<file path="src/rtl/demux_rr_n.sv">
// 1-to-NCH registered demultiplexer with one output slot per channel.
// Routes by sel_in (MODE=0) or by an internal round-robin pointer (MODE=1).
module demux_rr_n #(
  parameter int WIDTH = 8,
  parameter int NCH   = 4,
  parameter int SELW  = 2,
  parameter int MODE  = 0
) (
  input  logic                   clk,
  input  logic                   reset,
  input  logic [WIDTH-1:0]       data_in,
  input  logic                   valid_in,
  output logic                   ready_in,
  input  logic [SELW-1:0]        sel_in,
  output logic [NCH*WIDTH-1:0]   data_out,
  output logic [NCH-1:0]         valid_out,
  input  logic [NCH-1:0]         ready_out,
  output logic [SELW-1:0]        rr_ptr,
  output logic                   sel_err
);

  // Handshake: a word moves on any rising edge where valid and ready are both 1;
  // valid never waits on ready, and ready_in may depend combinationally on ready_out.

  localparam logic [SELW:0]   NCH_W    = (SELW+1)'(NCH);
  localparam logic [SELW-1:0] PTR_LAST = SELW'(NCH - 1);

  logic [SELW-1:0]     target;
  logic                in_range;
  logic [2**SELW-1:0]  free_pad;
  logic                accept;
  logic [NCH-1:0]      load;

  always_comb begin
    target   = (MODE == 1) ? rr_ptr : sel_in;
    in_range = ({1'b0, target} < NCH_W);
    // Out-of-range selects land on padding that is always free, so they are consumed.
    free_pad = '1;
    free_pad[NCH-1:0] = ~valid_out | ready_out;
    ready_in = !reset && (!in_range || free_pad[target]);
    accept   = valid_in && ready_in;
    load     = '0;
    for (int k = 0; k < NCH; k++) begin
      load[k] = accept && in_range && (target == SELW'(k));
    end
  end

  always_ff @(posedge clk) begin
    if (reset) begin
      data_out  <= '0;
      valid_out <= '0;
      rr_ptr    <= '0;
      sel_err   <= 1'b0;
    end else begin
      for (int k = 0; k < NCH; k++) begin
        if (load[k]) begin
          data_out[k*WIDTH +: WIDTH] <= data_in;
          valid_out[k]               <= 1'b1;
        end else if (ready_out[k]) begin
          valid_out[k] <= 1'b0;
        end
      end
      if (accept && !in_range) begin
        sel_err <= 1'b1;
      end
      // The pointer is the round-robin FSM state: it only moves on an accepted word.
      if (MODE == 1 && accept) begin
        rr_ptr <= (rr_ptr == PTR_LAST) ? '0 : rr_ptr + 1'b1;
      end
    end
  end

endmodule

</file>
<file path="config.mk">
export PLATFORM = asap7
export DESIGN_NAME = demux_rr_n
export DESIGN_NICKNAME = d
export VERILOG_FILES = /design/src/rtl/demux_rr_n.sv
export SDC_FILE = /design/constraint.sdc
export NUM_CORES = 1
export LEC_CHECK = 0
export BUFFER_PORTS_ARGS = -buffer_cell BUFx2_ASAP7_75t_R
export CORE_MARGIN = 0.75
export CORE_UTILIZATION = 40
export CORNER = TC
export CTS_BUF_LIST = BUFx8_ASAP7_75t_R
export DETAILED_ROUTE_END_ITERATION = 10
export PLACE_DENSITY_LB_ADDON = 0.05
export SKIP_LAST_GASP = 1
export SLEW_MARGIN = 20
export SYNTH_ARGS = -nofsm -noshare
export SYNTH_HDL_FRONTEND = slang
export SYNTH_SLANG_ARGS = --single-unit
</file>
<file path="constraint.sdc">
# times in ps, capacitances in fF
create_clock -name clk -period 640 [get_ports clk]
set_clock_uncertainty 5 [all_clocks]
set_input_delay 96 -clock clk [delete_from_list [all_inputs] [get_ports clk]]
set_output_delay 96 -clock clk [all_outputs]
set_load 2 [all_outputs]
</file>
<file path="asap7_excerpts/config.mk">
# Excerpt of asap7/config.mk
# A value set with ?= is a default, which the design's own settings replace.
export DONT_USE_CELLS          = *x1p*_ASAP7* *xp*_ASAP7*
export DONT_USE_CELLS          += SDF* ICG*
export PLACE_DENSITY ?= 0.60
export MIN_ROUTING_LAYER       ?= M2
export MIN_CLK_ROUTING_LAYER   ?= M4
export MAX_ROUTING_LAYER       ?= M7
</file>
<file path="asap7_excerpts/tech.lef">
# Excerpt of asap7/lef/asap7_tech_1x_201209.lef
LAYER M1
  TYPE ROUTING ;
  DIRECTION VERTICAL ;
  PITCH 0.036 ;
  WIDTH 0.018 ;
END M1
LAYER M2
  TYPE ROUTING ;
  DIRECTION HORIZONTAL ;
  WIDTH 0.018 ;
  PITCH 0.045 0.036 ;
END M2
LAYER M3
  TYPE ROUTING ;
  DIRECTION VERTICAL ;
  PITCH 0.036 ;
  WIDTH 0.018 ;
END M3
LAYER M4
  TYPE ROUTING ;
  DIRECTION HORIZONTAL ;
  PITCH 0.048 ;
  WIDTH 0.024 ;
END M4
LAYER M5
  TYPE ROUTING ;
  DIRECTION VERTICAL ;
  PITCH 0.048 ;
  WIDTH 0.024 ;
END M5
LAYER M6
  TYPE ROUTING ;
  DIRECTION HORIZONTAL ;
  PITCH 0.064 ;
  WIDTH 0.032 ;
END M6
LAYER M7
  TYPE ROUTING ;
  DIRECTION VERTICAL ;
  PITCH 0.064 ;
  WIDTH 0.032 ;
  TYPE ROUTING ;
  DIRECTION VERTICAL ;
END M7
# Excerpt of asap7/lef/asap7sc7p5t_28_R_1x_220121a.lef
SITE asap7sc7p5t
  CLASS CORE ;
  SIZE 0.054 BY 0.270 ;
END asap7sc7p5t
</file>
<file path="asap7_excerpts/setRC.tcl">
# Excerpt of asap7/setRC.tcl
# kohm/um and fF/um, for estimates until the routed wires are extracted.
set_layer_rc -layer M2 -resistance 4.62311E-02 -capacitance 1.84542E-01
set_layer_rc -layer M3 -resistance 3.63251E-02 -capacitance 1.53955E-01
set_layer_rc -layer M4 -resistance 2.03083E-02 -capacitance 1.89434E-01
set_layer_rc -layer M5 -resistance 1.93005E-02 -capacitance 1.71593E-01
set_layer_rc -layer M6 -resistance 1.18619E-02 -capacitance 1.76146E-01
set_layer_rc -layer M7 -resistance 1.25311E-02 -capacitance 1.47030E-01
set_wire_rc -signal -resistance 3.23151E-02 -capacitance 1.73323E-01
set_wire_rc -clock -resistance 5.13971E-02 -capacitance 1.44549E-01
</file>
<file path="asap7_excerpts/cells.lib">
/* Parts of the Liberty data used for synthesis and timing (excerpt, values as in the source). It
   holds, for a selection of cell families, the type with the most instances after synthesis (run
   1). It also covers part of the worst setup path after synthesis (run 1). Some of that path's arcs
   have their delay table, with only the index points near the path's slews and loads. Further
   tables are examples, with their first few index points only. Units and nominal conditions, the
   same in each file, are given once. Everything else is left out. */
/* asap7/lib/NLDM/asap7sc7p5t_AO_RVT_TT_nldm_211120.lib.gz */
library (asap7sc7p5t_AO_RVT_TT_nldm_211120) {
  delay_model : table_lookup;
  capacitive_load_unit (1,ff);
  leakage_power_unit : "1pW";
  time_unit : "1ps";
  voltage_unit : "1V";
  nom_temperature : 25;
  nom_voltage : 0.7;
  operating_conditions (PVT_0P7V_25C) {
    process : 1;
    temperature : 25;
    voltage : 0.7;
  }
  lu_table_template (delay_template_7x7_x1) {
    variable_1 : input_net_transition;
    variable_2 : total_output_net_capacitance;
  }
  cell (AO21x1_ASAP7_75t_R) {
    area : 0.08748;
    pin (Y) {
      direction : output;
      function : "(A1 * A2) + (B)";
      timing () {
        related_pin : "A1";
        timing_sense : positive_unate;
        timing_type : combinational;
        cell_rise (delay_template_7x7_x1) {
          index_1 ("5, 10, 20");
          index_2 ("0.72, 1.44");
          values ( \
            "16.8285, 20.1315", \
            "17.9467, 21.2481", \
            "20.0007, 23.3056" \
          );
        }
      }
    }
    pin (A1) {
      direction : input;
      capacitance : 0.556025;
    }
    pin (A2) {
      direction : input;
      capacitance : 0.57002;
    }
    pin (B) {
      direction : input;
      capacitance : 0.570737;
    }
  }
}
/* asap7/lib/NLDM/asap7sc7p5t_INVBUF_RVT_TT_nldm_220122.lib.gz */
library (asap7sc7p5t_INVBUF_RVT_TT_nldm_211120) {
  cell (INVx1_ASAP7_75t_R) {
    area : 0.04374;
    leakage_power () {
      value : 51.1588;
    }
    pin (Y) {
      direction : output;
      function : "!A";
    }
    pin (A) {
      direction : input;
      capacitance : 0.619928;
    }
  }
}
/* asap7/lib/NLDM/asap7sc7p5t_OA_RVT_TT_nldm_211120.lib.gz */
library (asap7sc7p5t_OA_RVT_TT_nldm_211120) {
  cell (OA211x2_ASAP7_75t_R) {
    area : 0.11664;
    leakage_power () {
      value : 158.446;
    }
    pin (Y) {
      direction : output;
      function : "(A1 * B * C) + (A2 * B * C)";
    }
    pin (A1) {
      direction : input;
      capacitance : 0.488092;
    }
    pin (A2) {
      direction : input;
      capacitance : 0.516908;
    }
    pin (B) {
      direction : input;
      capacitance : 0.393812;
    }
    pin (C) {
      direction : input;
      capacitance : 0.404454;
    }
  }
}
/* asap7/lib/NLDM/asap7sc7p5t_SEQ_RVT_TT_nldm_220123.lib */
library (asap7sc7p5t_SEQ_RVT_TT_nldm_220123) {
  power_lut_template (passive_power_template_7x1) {
    variable_1 : input_transition_time;
  }
  cell (DFFHQNx1_ASAP7_75t_R) {
    area : 0.2916;
    leakage_power () {
      value : 229.737;
    }
    pin (QN) {
      direction : output;
      function : "IQN";
    }
    pin (CLK) {
      direction : input;
      capacitance : 0.474736;
      internal_power () {
        when : "(!D * !QN)";
        fall_power (passive_power_template_7x1) {
          index_1 ("5, 10");
          values ( \
            "0.573837, 0.570405" \
          );
        }
      }
    }
    pin (D) {
      direction : input;
      capacitance : 0.558822;
    }
    ff (IQN,IQNN) {
      clocked_on : "CLK";
      next_state : "!D";
    }
  }
}
/* asap7/lib/NLDM/asap7sc7p5t_SIMPLE_RVT_TT_nldm_211120.lib.gz */
library (asap7sc7p5t_SIMPLE_RVT_TT_nldm_211120) {
  lu_table_template (delay_template_7x7_x1) {
    variable_1 : input_net_transition;
    variable_2 : total_output_net_capacitance;
  }
  cell (AND4x1_ASAP7_75t_R) {
    area : 0.10206;
    pin (Y) {
      direction : output;
      function : "(A * B * C * D)";
      timing () {
        related_pin : "C";
        timing_sense : positive_unate;
        timing_type : combinational;
        cell_rise (delay_template_7x7_x1) {
          index_1 ("5, 10");
          index_2 ("0.72, 1.44, 2.88, 5.76");
          values ( \
            "29.1227, 33.2844, 40.2622, 52.5366", \
            "30.149, 34.2981, 41.2794, 53.57" \
          );
        }
      }
    }
    pin (A) {
      direction : input;
      capacitance : 0.59462;
    }
    pin (B) {
      direction : input;
      capacitance : 0.552521;
    }
    pin (C) {
      direction : input;
      capacitance : 0.549304;
    }
    pin (D) {
      direction : input;
      capacitance : 0.567779;
    }
  }
  cell (NAND2x1_ASAP7_75t_R) {
    area : 0.08748;
    leakage_power () {
      value : 91.2355;
    }
    pin (Y) {
      direction : output;
      function : "(!A) + (!B)";
    }
    pin (A) {
      direction : input;
      capacitance : 0.990183;
    }
    pin (B) {
      direction : input;
      capacitance : 0.990331;
    }
  }
  cell (OR2x2_ASAP7_75t_R) {
    area : 0.08748;
    pin (Y) {
      direction : output;
      function : "(A) + (B)";
      timing () {
        related_pin : "B";
        timing_sense : positive_unate;
        timing_type : combinational;
        cell_rise (delay_template_7x7_x1) {
          index_1 ("5, 10, 20");
          index_2 ("1.44, 2.88, 5.76");
          values ( \
            "17.883, 21.28, 27.3658", \
            "19.582, 23.0386, 29.118", \
            "22.9323, 26.2979, 32.3602" \
          );
        }
      }
    }
    pin (A) {
      direction : input;
      capacitance : 0.506717;
    }
    pin (B) {
      direction : input;
      capacitance : 0.520764;
    }
  }
}
</file>
### The excerpt's cells in the synthesized netlist (run 1)

Instances and area:

| cell | number | total area (um^2) |
|---|---|---|
| INVx1 | 42 | 1.837 |
| DFFHQNx1 | 36 | 10.498 |
| OA211x2 | 23 | 2.683 |
| NAND2x1 | 17 | 1.487 |
| OR2x2 | 10 | 0.875 |
| AO21x1 | 2 | 0.175 |
| AND4x1 | 1 | 0.102 |
| other types (17) | 48 | 5.176 |
| all cells | 179 | 22.832 |

### Worst setup path after synthesis (run 1), arc by arc

OpenSTA, ideal clock, no wires.

| launch | value |
|---|---|
| kind | input to output |
| input arrival | 96.0 ps |

Arcs:

| cell | timing arc | transitions | input transition (ps) | load (fF) | arc delay (ps) |
|---|---|---|---|---|---|
| OR2x2 | B->Y | rise->rise | 0.0 | 3.11 | 20.0 |
| OR2x2 | B->Y | rise->rise | 18.2 | 0.56 | 20.2 |
| AO21x1 | A1->Y | rise->rise | 7.5 | 0.55 | 16.6 |
| AND4x1 | C->Y | rise->rise | 9.5 | 2.00 | 36.9 |

| at the end point | value |
|---|---|
| arrival time | 189.8 ps |
| required time | 539.0 ps |
| path slack | 349.2 ps |

==> results of run 1 <==
worst register-to-register path, stage by stage (launching register included):
cell and delay, ps:
DFFHQNx1 64, NOR2x1 18, OR5x1 102, NAND2x1 29, OA211x2 31
final timing paths:
check / slack, ps / to
worst max-delay path: 286 / ready_in
worst min register to register: 59 / data_out[27]$_SDFFE_PP0P_
worst max register to register: 379 / data_out[12]$_SDFFE_PP0P_
worst min-delay path: 59 / data_out[27]$_SDFFE_PP0P_
state kept, by name (all words and copies together) (netlist names):
name	flops
data_out	32
valid_out	4
Yosys cell counts:
master / instances / area share [%]
AND3x1: 1 / 0.38
AND4x1: 1 / 0.45
AND5x1: 1 / 0.51
AND5x2: 1 / 1.3
AO21x1: 2 / 0.77
AOI21x1: 2 / 1.0
BUFx12f: 2 / 2.3
BUFx2: 7 / 2.2
BUFx6f: 2 / 1.3
DFFHQNx1: 36 / 46
INVx1: 42 / 8.0
INVx2: 2 / 0.51
INVx3: 1 / 0.32
NAND2x1: 17 / 6.5
NOR2x1: 3 / 1.1
NOR3x1: 1 / 0.70
OA211x2: 23 / 12
OA21x2: 2 / 0.89
OAI21x1: 8 / 4.1
OR2x2: 10 / 3.8
OR3x1: 9 / 3.4
OR4x1: 3 / 1.3
OR5x1: 2 / 1.0
TIELOx1: 1 / 0.19
cells by family (layout without fill, tap and decap cells):
kind of cell | Yosys count | in the layout | share of synthesized area [%]
other | 1 | 3 | 0.192
AOI/OAI and AO/OA | 37 | 37 | 18.5
buffers and inverters | 56 | 105 | 14.7
DFF | 36 | 36 | 46.0
and+or+nand+nor | 49 | 49 | 20.6
cell type report:
class                      instances  area, µm²  share of cell area (%)
sequential                        36       10.5                    37.5
multi-input combinational         86       8.94                    31.9
tap                               54       1.57                    5.62
clock inverter                     2      0.102                   0.364
clock buffer                       5      0.875                    3.12
tie                                3      0.131                   0.469
timing repair buffer              53       3.86                    13.8
inverter                          45       2.03                    7.24
routing by layer:
layer,share of wire (%),up-vias,GRT usage [%]
M5,6.0,0,2.93
M4,9.8,37,3.06
M1,-,668,-
M6,0,0,0
M3,44,97,12.5
M2,40,794,14.9
M7,0,-,0
report_power, final:
group	internal (mW)	leakage, nW	switching [mW]
clock	0.0272	1.27	0.0218
sequential	0.0703	7.96	0.00139
combinational	0.00749	16.9	0.00890
total	0.105	26.1	0.0321
==> impl_metrics.toml, run 1 <==
[finish]
num_antenna_cells = 0
nFillCells = 314
layout-drive-gt1-share_pct = 42.6
fin_cells = 284
postLayoutCoreUtil_pct = 51.2
final_cell_area_um2 = 28.0
final_common_cell = "BUFx2"
nNetsFinal = 247
final_cell_mix = "53 x BUFx2, 43 x INVx1, 36 x DFFHQNx1, 23 x OA211x2, 17 x NAND2x1"
areaGrowthSynthToFinish_pct = 22.7

[cts]
postCtsHoldBufs = 0
clk_latency_ps = 46
cts_tree = "done"
path_clk_slew_ps = 14
post_cts_resized = 0
ctsHtreeMaxLevel = 2
clock-sinks = 36
cts_made_buffers = 5
cts_root_buf = "BUFx8"
postCtsSetupBuffers = 0
clockBufferDepth = 2

[setup_path]
path_depth = 4
r2r_start = "valid_out[1]$_SDFFE_PP0P_"
crit_required_ps = 539
cp_top_family = "buffers and inverters"
cp_common_cell = "BUFx2"
cp_data_arrival_time_ps = 253
r2r_cells = 4
cpMaxStageDelayCell = "INVx2"
crit_chain = "BUFx2, INVx2, AND4x1, BUFx2"
worst-path-max-fanout = 27
startpoint = "reset"
worstPathBufferInverterCount = 3
max_stage_delay_ps = 52
worstSetupPathType = "primary input to output port"
cp-start-kind = "primary input"
cp-end-kind = "output port"

[sta]
timing.final.crit_share_pct = 55.4
maxSlewHeadroom_pct = 55.7
max_freq_mhz = 2820
worst_slack_ps = 286
hold_viol = 0
slew_viol_final = 0
setup_violations = 0
setup_tns_ps = 0
tightest_slew_ps = 142
holdWs_ps = 58.9
post-route-min-period_ps = 354
rsz0062_at_grt = "false"

[outcome]
status = "finished, final reports clean"

[power]
p_total_mw = 0.137
power.density_nw_per_um2 = 4890
leakage_nw = 26.1
peakVddDrop_mv = 0.986

[global_route]
grt_pass1_vias = 1598
overflow = 0
grt.total_usage_pct = 6.80
grt_max_degree = 28
grt_pass1_wl_um = 691

[logic_synthesis]
avgSynthCellArea_um2 = 0.128
syn_inst = 179
netlist_area_um2 = 22.8
ys_seq_area_share_pct = 46.0
ys_ff_latch = 36
ys_types = 24
synth_warnings = 1

[floorplanning]
die_area_um2 = 82.0
io_pins = 57
dieWidth_um = 9.06
rows = 27
start_util_pct = 41.7
fp.coreArea_um2 = 54.7
fp.dieH_um = 9.06

[detailed_routing]
drt_first_pass_iters = 4
ant_nets = 0
wl_um = 419
wl_per_cell_um = 1.48
wl_m3_um = 186
dr_wl_m4_um = 41
num_vias = 1596
wl_m2_um = 166
drc = 0
drtIter0Drc = 43
viasPerCell = 5.62

[min_path]
hold_path_depth = 2
worstHoldStart = "data_out[27]$_SDFFE_PP0P_"
hp-class = "register to register"

[job]
maxCapViolations = 0

[place]
io_buffers = 53
postPlaceCellArea_um2 = 27.0
pre_cts_ws_ps = 287
place_congestion = 0.517
dpl.hpwl_um = 321
dp_cells = 277
No activity file was read; power rests on OpenSTA's default activity.
==> run 2: changes to the inputs <==
--- a/config.mk
+++ b/config.mk
@@ -5,6 +5,7 @@
 export SDC_FILE = /design/constraint.sdc
 export NUM_CORES = 1
 export LEC_CHECK = 0
+export ABC_AREA = 1
 export BUFFER_PORTS_ARGS = -buffer_cell BUFx2_ASAP7_75t_R
 export CORE_MARGIN = 0.75
 export CORE_UTILIZATION = 40
==> constraint.sdc (replaced) <==
# times in ps, capacitances in fF
create_clock -name clk -period 370 [get_ports clk]
set_clock_uncertainty 5 [all_clocks]
set_input_delay 55.5 -clock clk [delete_from_list [all_inputs] [get_ports clk]]
set_output_delay 55.5 -clock clk [all_outputs]
set_load 2 [all_outputs]
==> run 2 against run 1 <==
Compared with the run above: hold slack got worse by 24 ps; register-to-register slack got worse by 270 ps; clock-buffer cell count rose by 2; final cell count rose by 19%; wire length rose by 34%; clock power rose by 120%; flip-flop and latch count did not move; core utilization fell by 3.2 points; largest power group unchanged.
==> impl_metrics.toml, run 2 <==
[setup_path]
r2r_slack_ps = 109
cp-start-kind = "register"
cp-end-kind = "output port"
cpMaxStageDelayCell = "DFFHQNx1"
crit_required_ps = 310
worstPathBufferInverterCount = 1
worst-path-max-fanout = 2
r2r_cells = 7
cp_data_arrival_time_ps = 205
cp_top_family = "simple AND/OR/NAND/NOR gates"
r2r_start = "valid_out[1]$_SDFFE_PP0P_"
reg2reg_to = "data_out[28]$_SDFFE_PP0P_"
max_stage_delay_ps = 57
crit_chain = "NOR2x1, NAND2x1, NAND2x2, NOR2x2, BUFx2"
worstSetupPathType = "register to output port"

[detailed_routing]
wl_per_cell_um = 1.65
ant_nets = 0
viasPerCell = 5.73
wl_m2_um = 237
drc = 0
num_vias = 1942
wl_um = 561
drtIter0Drc = 16
dr_wl_m4_um = 36
drt_first_pass_iters = 2
wl_m3_um = 264

[floorplanning]
start_util_pct = 41.1
rows = 32
dieWidth_um = 10.3
fp.dieH_um = 10.3
fp.coreArea_um2 = 76.0
io_pins = 57
die_area_um2 = 107

[logic_synthesis]
synth_top_area_share_pct = 33.6
ys_top_cells_by_area = "DFFHQNx1 34%, NAND3x1 16%, AOI21x1 14%"
async_flop_share_pct = 0
synth_warnings = 1
ys_seq_area_share_pct = 33.6
yosysTopAreaCell = "DFFHQNx1"
avgSynthCellArea_um2 = 0.136
netlist_area_um2 = 31.3
synth_commonest_cells = "37 x AOI21x1, 36 x DFFHQNx1, 36 x INVx2"
ys_types = 16
ys_ff_latch = 36
synth_flop_cell = "DFFHQNx1"
syn_inst = 230
synthMostInstantiatedCell = "AOI21x1"

[cts]
clockBufferDepth = 2
clock-sinks = 36
cts_made_buffers = 5
post_cts_resized = 0
ctsHtreeMaxLevel = 2
clk_latency_ps = 47
postCtsHoldBufs = 0
cts_root_buf = "BUFx8"
postCtsSetupBuffers = 0
path_clk_slew_ps = 15
cts_tree = "done"

[power]
leakage_nw = 32.1
p_total_mw = 0.268
power.density_nw_per_um2 = 7330
peakVddDrop_mv = 2.36

[sta]
rsz0062_at_grt = "false"
max_freq_mhz = 3760
timing.final.crit_share_pct = 71.9
setup_violations = 0
tightest_slew_ps = 163
holdWs_ps = 34.8
setup_tns_ps = 0
hold_viol = 0
maxSlewHeadroom_pct = 49.2
slew_viol_final = 0
post-route-min-period_ps = 266

[place]
dpl.hpwl_um = 417
place_congestion = 0.515
io_buffers = 53

[finish]
final_common_cell = "BUFx2"
layout-drive-gt1-share_pct = 41.1
nNetsFinal = 291
num_antenna_cells = 0
regMostFlops = "data_out"
multi_input_area_um2 = 15.6
nFillCells = 441
seqCellArea_um2 = 10.5
largest_register_ffs = 32
areaGrowthSynthToFinish_pct = 16.7
final_cell_mix = "53 x BUFx2, 37 x AOI21x1, 36 x INVx2, 36 x DFFHQNx1"
top_regs = "data_out x32, valid_out x4"

[global_route]
grt_max_degree = 37
grt_pass1_vias = 1992
overflow = 0
grt_pass1_wl_um = 920
grt.total_usage_pct = 6.70

[job]
maxCapViolations = 0

[min_path]
hold_end = "valid_out[3]$_SDFFE_PP0P_"
hold_path_depth = 4
hp-class = "primary input to register"
worstHoldStart = "ready_out[3]"

[outcome]
status = "finished, final reports clean"
## run 2: worst max path at each step
stage | cells past startpoint | endpoint | startpoint
2_1_floorplan | 7 | data_out[0]$_SDFFE_PP0P_ | reset
3_3_place_gp | 8 | data_out[7]$_SDFFE_PP0P_ | sel_in[1]
3_5_place_dp | 8 | data_out[28]$_SDFFE_PP0P_ | sel_in[1]
4_1_cts | 5 | ready_in | valid_out[0]$_SDFFE_PP0P_
5_1_grt | 5 | ready_in | valid_out[0]$_SDFFE_PP0P_
6_report | 5 | ready_in | valid_out[1]$_SDFFE_PP0P_
## run 2: cell families after synthesis
logic type | share of synthesized area, %
other | 0.140
AND/OR/NAND/NOR | 24.1
AO/OA/AOI/OAI | 25.7
buffers and inverters | 16.4
flip-flops | 33.6
## run 2: tightest hold or removal path, cell delays in order
cell	delay, ps
BUFx2	13
NOR2x1	10
INVx1	10
AOI21x1	10
## run 2: metal layers
metal  track usage (%)  share of wire, %  vias to the layer above
M1                   -                 -                      802
M2                14.8                42                     1020
M3                12.9                47                       82
M4                2.64               6.4                       38
M5                2.29               4.1                        0
M6                   0                 0                        0
M7                   0                 0                        -
## run 2: per-stage QoR
stage / setup WS (ps) / utilization (%) / instance area, µm² / cells
floorplan: 128 / - / 31.4 / 232
global placement: 72.6 / 46.3 / 35.2 / 331
detailed placement: 70.9 / 46.3 / 35.2 / 331
CTS: 102 / 48.0 / 36.5 / 339
global route: 94.0 / 48.0 / 36.5 / 339
finish: 104 / 48.0 / 36.5 / 339
## run 2: cell type report
class                           count  share of cell area (%)
Tap cell                           64                    5.11
Clock buffer                        7                    3.35
Inverter                           47                    7.07
Tie cell                            3                   0.359
Clock inverter                      1                   0.200
Multi-Input combinational cell    121                    42.7
Timing Repair Buffer               60                    12.4
Sequential cell                    36                    28.8
## run 2: power by group
group          internal [mW]  switching, mW  total, mW
sequential             0.119        0.00122      0.121
clock                 0.0650         0.0416      0.107
combinational         0.0111         0.0294     0.0405
==> run 3: changes to the inputs <==
--- a/config.mk
+++ b/config.mk
@@ -5,7 +5,7 @@
 export SDC_FILE = /design/constraint.sdc
 export NUM_CORES = 1
 export LEC_CHECK = 0
-export ABC_AREA = 1
+export ABC_AREA = 0
 export BUFFER_PORTS_ARGS = -buffer_cell BUFx2_ASAP7_75t_R
 export CORE_MARGIN = 0.75
 export CORE_UTILIZATION = 40
==> constraint.sdc (replaced) <==
# times in ps, capacitances in fF
create_clock -name clk -period 250 [get_ports clk]
set_clock_uncertainty 5 [all_clocks]
set_input_delay 37.5 -clock clk [delete_from_list [all_inputs] [get_ports clk]]
set_output_delay 37.5 -clock clk [all_outputs]
set_load 2 [all_outputs]
==> run 3 against run 2 <==
Compared with the run above: highest routed layer unchanged; the flow now finishes with violations (setup timing); clock power is 21% higher; wire length is 22% lower; die area is 23% lower; final cell count is 14% lower; total power is 33% higher; largest cell class is now flip-flops and latches; via count is 15% lower; largest power group unchanged; non-clock buffer count is 1 lower; core utilization is 4.4 points higher.
==> impl_metrics.toml, run 3 (synthesis results as in run 1) <==
[outcome]
status = "finished with violations"
violations = "setup timing"

[global_route]
overflow = 0
grt_max_degree = 26
grt_pass1_wl_um = 691
grt_pass1_vias = 1637
grt.total_usage_pct = 6.93

[cts]
clockBufferDepth = 2
clock-sinks = 36
cts_made_buffers = 5
ctsHtreeMaxLevel = 2
cts_tree = "done"
postCtsHoldBufs = 0
cts_root_buf = "BUFx8"
clk_latency_ps = 47
path_clk_slew_ps = 15

[finish]
areaGrowthSynthToFinish_pct = 25.6
final_cell_mix = "52 x BUFx2, 43 x INVx1, 36 x DFFHQNx1, 23 x OA211x2, 17 x NAND2x1"
postLayoutCoreUtil_pct = 52.4
largest_register_ffs = 32
regMostFlops = "data_out"
final_common_cell = "BUFx2"
nNetsFinal = 253
top_regs = "data_out x32, valid_out x4"
layout-drive-gt1-share_pct = 44.3
final_cell_area_um2 = 28.7
num_antenna_cells = 0

[setup_path]
worstSetupPathType = "register to output port"
max_stage_delay_ps = 54
crit_required_ps = 208
r2r_cells = 5
cp-end-kind = "output port"
crit_chain = "OR2x2, OR2x2, AO21x1, AND4x1, BUFx3"
cp_data_arrival_time_ps = 208
cp-start-kind = "register"
cp_common_cell = "OR2x2"
cpMaxStageDelayCell = "DFFHQNx1"
worst-path-max-fanout = 2

[sta]
rsz0062_at_grt = "true"
setup_violations = 1
slew_viol_final = 0
hold_viol = 0
max_freq_mhz = 3990
worst_slack_ps = -0.825
tightest_slew_ps = 82.6
setup_tns_ps = -0.825
timing.final.crit_share_pct = 100
maxSlewHeadroom_pct = 74.2
post-route-min-period_ps = 251

[detailed_routing]
drc = 0
wl_per_cell_um = 1.50
viasPerCell = 5.65
drt_first_pass_iters = 2
dr_wl_m4_um = 45
wl_m2_um = 167
wl_um = 436
ant_nets = 0
wl_m3_um = 193
drtIter0Drc = 20
num_vias = 1645

[floorplanning]
start_util_pct = 41.7
io_pins = 57
fp.dieH_um = 9.06
die_area_um2 = 82.0
rows = 27
dieWidth_um = 9.06
fp.coreArea_um2 = 54.7

[place]
postPlaceCellArea_um2 = 27.4
io_buffers = 53
pre_cts_ws_ps = 21.5
place_congestion = 0.496
dpl.hpwl_um = 335

[power]
peakVddDrop_mv = 2.58
p_total_mw = 0.357
power.density_nw_per_um2 = 12400
leakage_nw = 27.4

[job]
maxCapViolations = 0

[min_path]
hp-class = "primary input to register"
hold_path_depth = 2
[run 3: metrics by stage]
| step | hold slack (ps) | instances |
|---|---|---|
| floorplan | 40.7 | 181 |
| global placement | 57.7 | 281 |
| detailed placement | 58.5 | 281 |
| CTS | 10.4 | 291 |
| global route | 10.6 | 291 |
| finish | 11.3 | 291 |
[run 3: cell type report]
class                           count  area [µm²]
Sequential cell                    36        10.5
Multi-Input combinational cell     86        8.94
Tap cell                           54        1.57
Clock inverter                      3       0.175
Fill cell                         321        26.0
Clock buffer                        5       0.875
Tie cell                            3       0.131
Inverter                           45        2.03
Timing Repair Buffer               59        4.46
[run 3: worst max-delay path: cells and delay by family (launching register included)]
family / cells / cell delay (ps)
buffers and inverters: 1 / 20
DFF: 1 / 54
AOI/OAI and AO/OA: 1 / 17
and+or+nand+nor: 3 / 70
[run 3: what timing repair did]
| item | 4_1_cts | 5_1_grt |
|---|---|---|
| resized for setup | 1 | 0 |
| endpoints found under the setup margin | 1 | 1 |
| pin swaps | 2 | 0 |
| setup buffers | 2 | 0 |
[run 3: where the power goes]
group / internal, mW / switching (mW)
logic: 0.0204 / 0.0232
clock network: 0.0713 / 0.0585
registers: 0.180 / 0.00360
[run 3: metal layers]
metal,global-route usage [%],share of wire (%),vias to the layer above
M1,-,-,681
M2,14.7,38,829
M3,12.9,44,100
M4,3.06,10,35
M5,3.36,6.4,0
M6,0,0,0
M7,0,0,-
[run 3: path summary, 6_finish.rpt]
path / from / end / slack, ps
max: valid_out[3]$_SDFFE_PP0P_ / ready_in / -0.8
min: reset / valid_out[1]$_SDFFE_PP0P_ / 11
max reg2reg: valid_out[3]$_SDFFE_PP0P_ / data_out[24]$_SDFFE_PP0P_ / 15
min reg2reg: data_out[19]$_SDFFE_PP0P_ / data_out[19]$_SDFFE_PP0P_ / 59
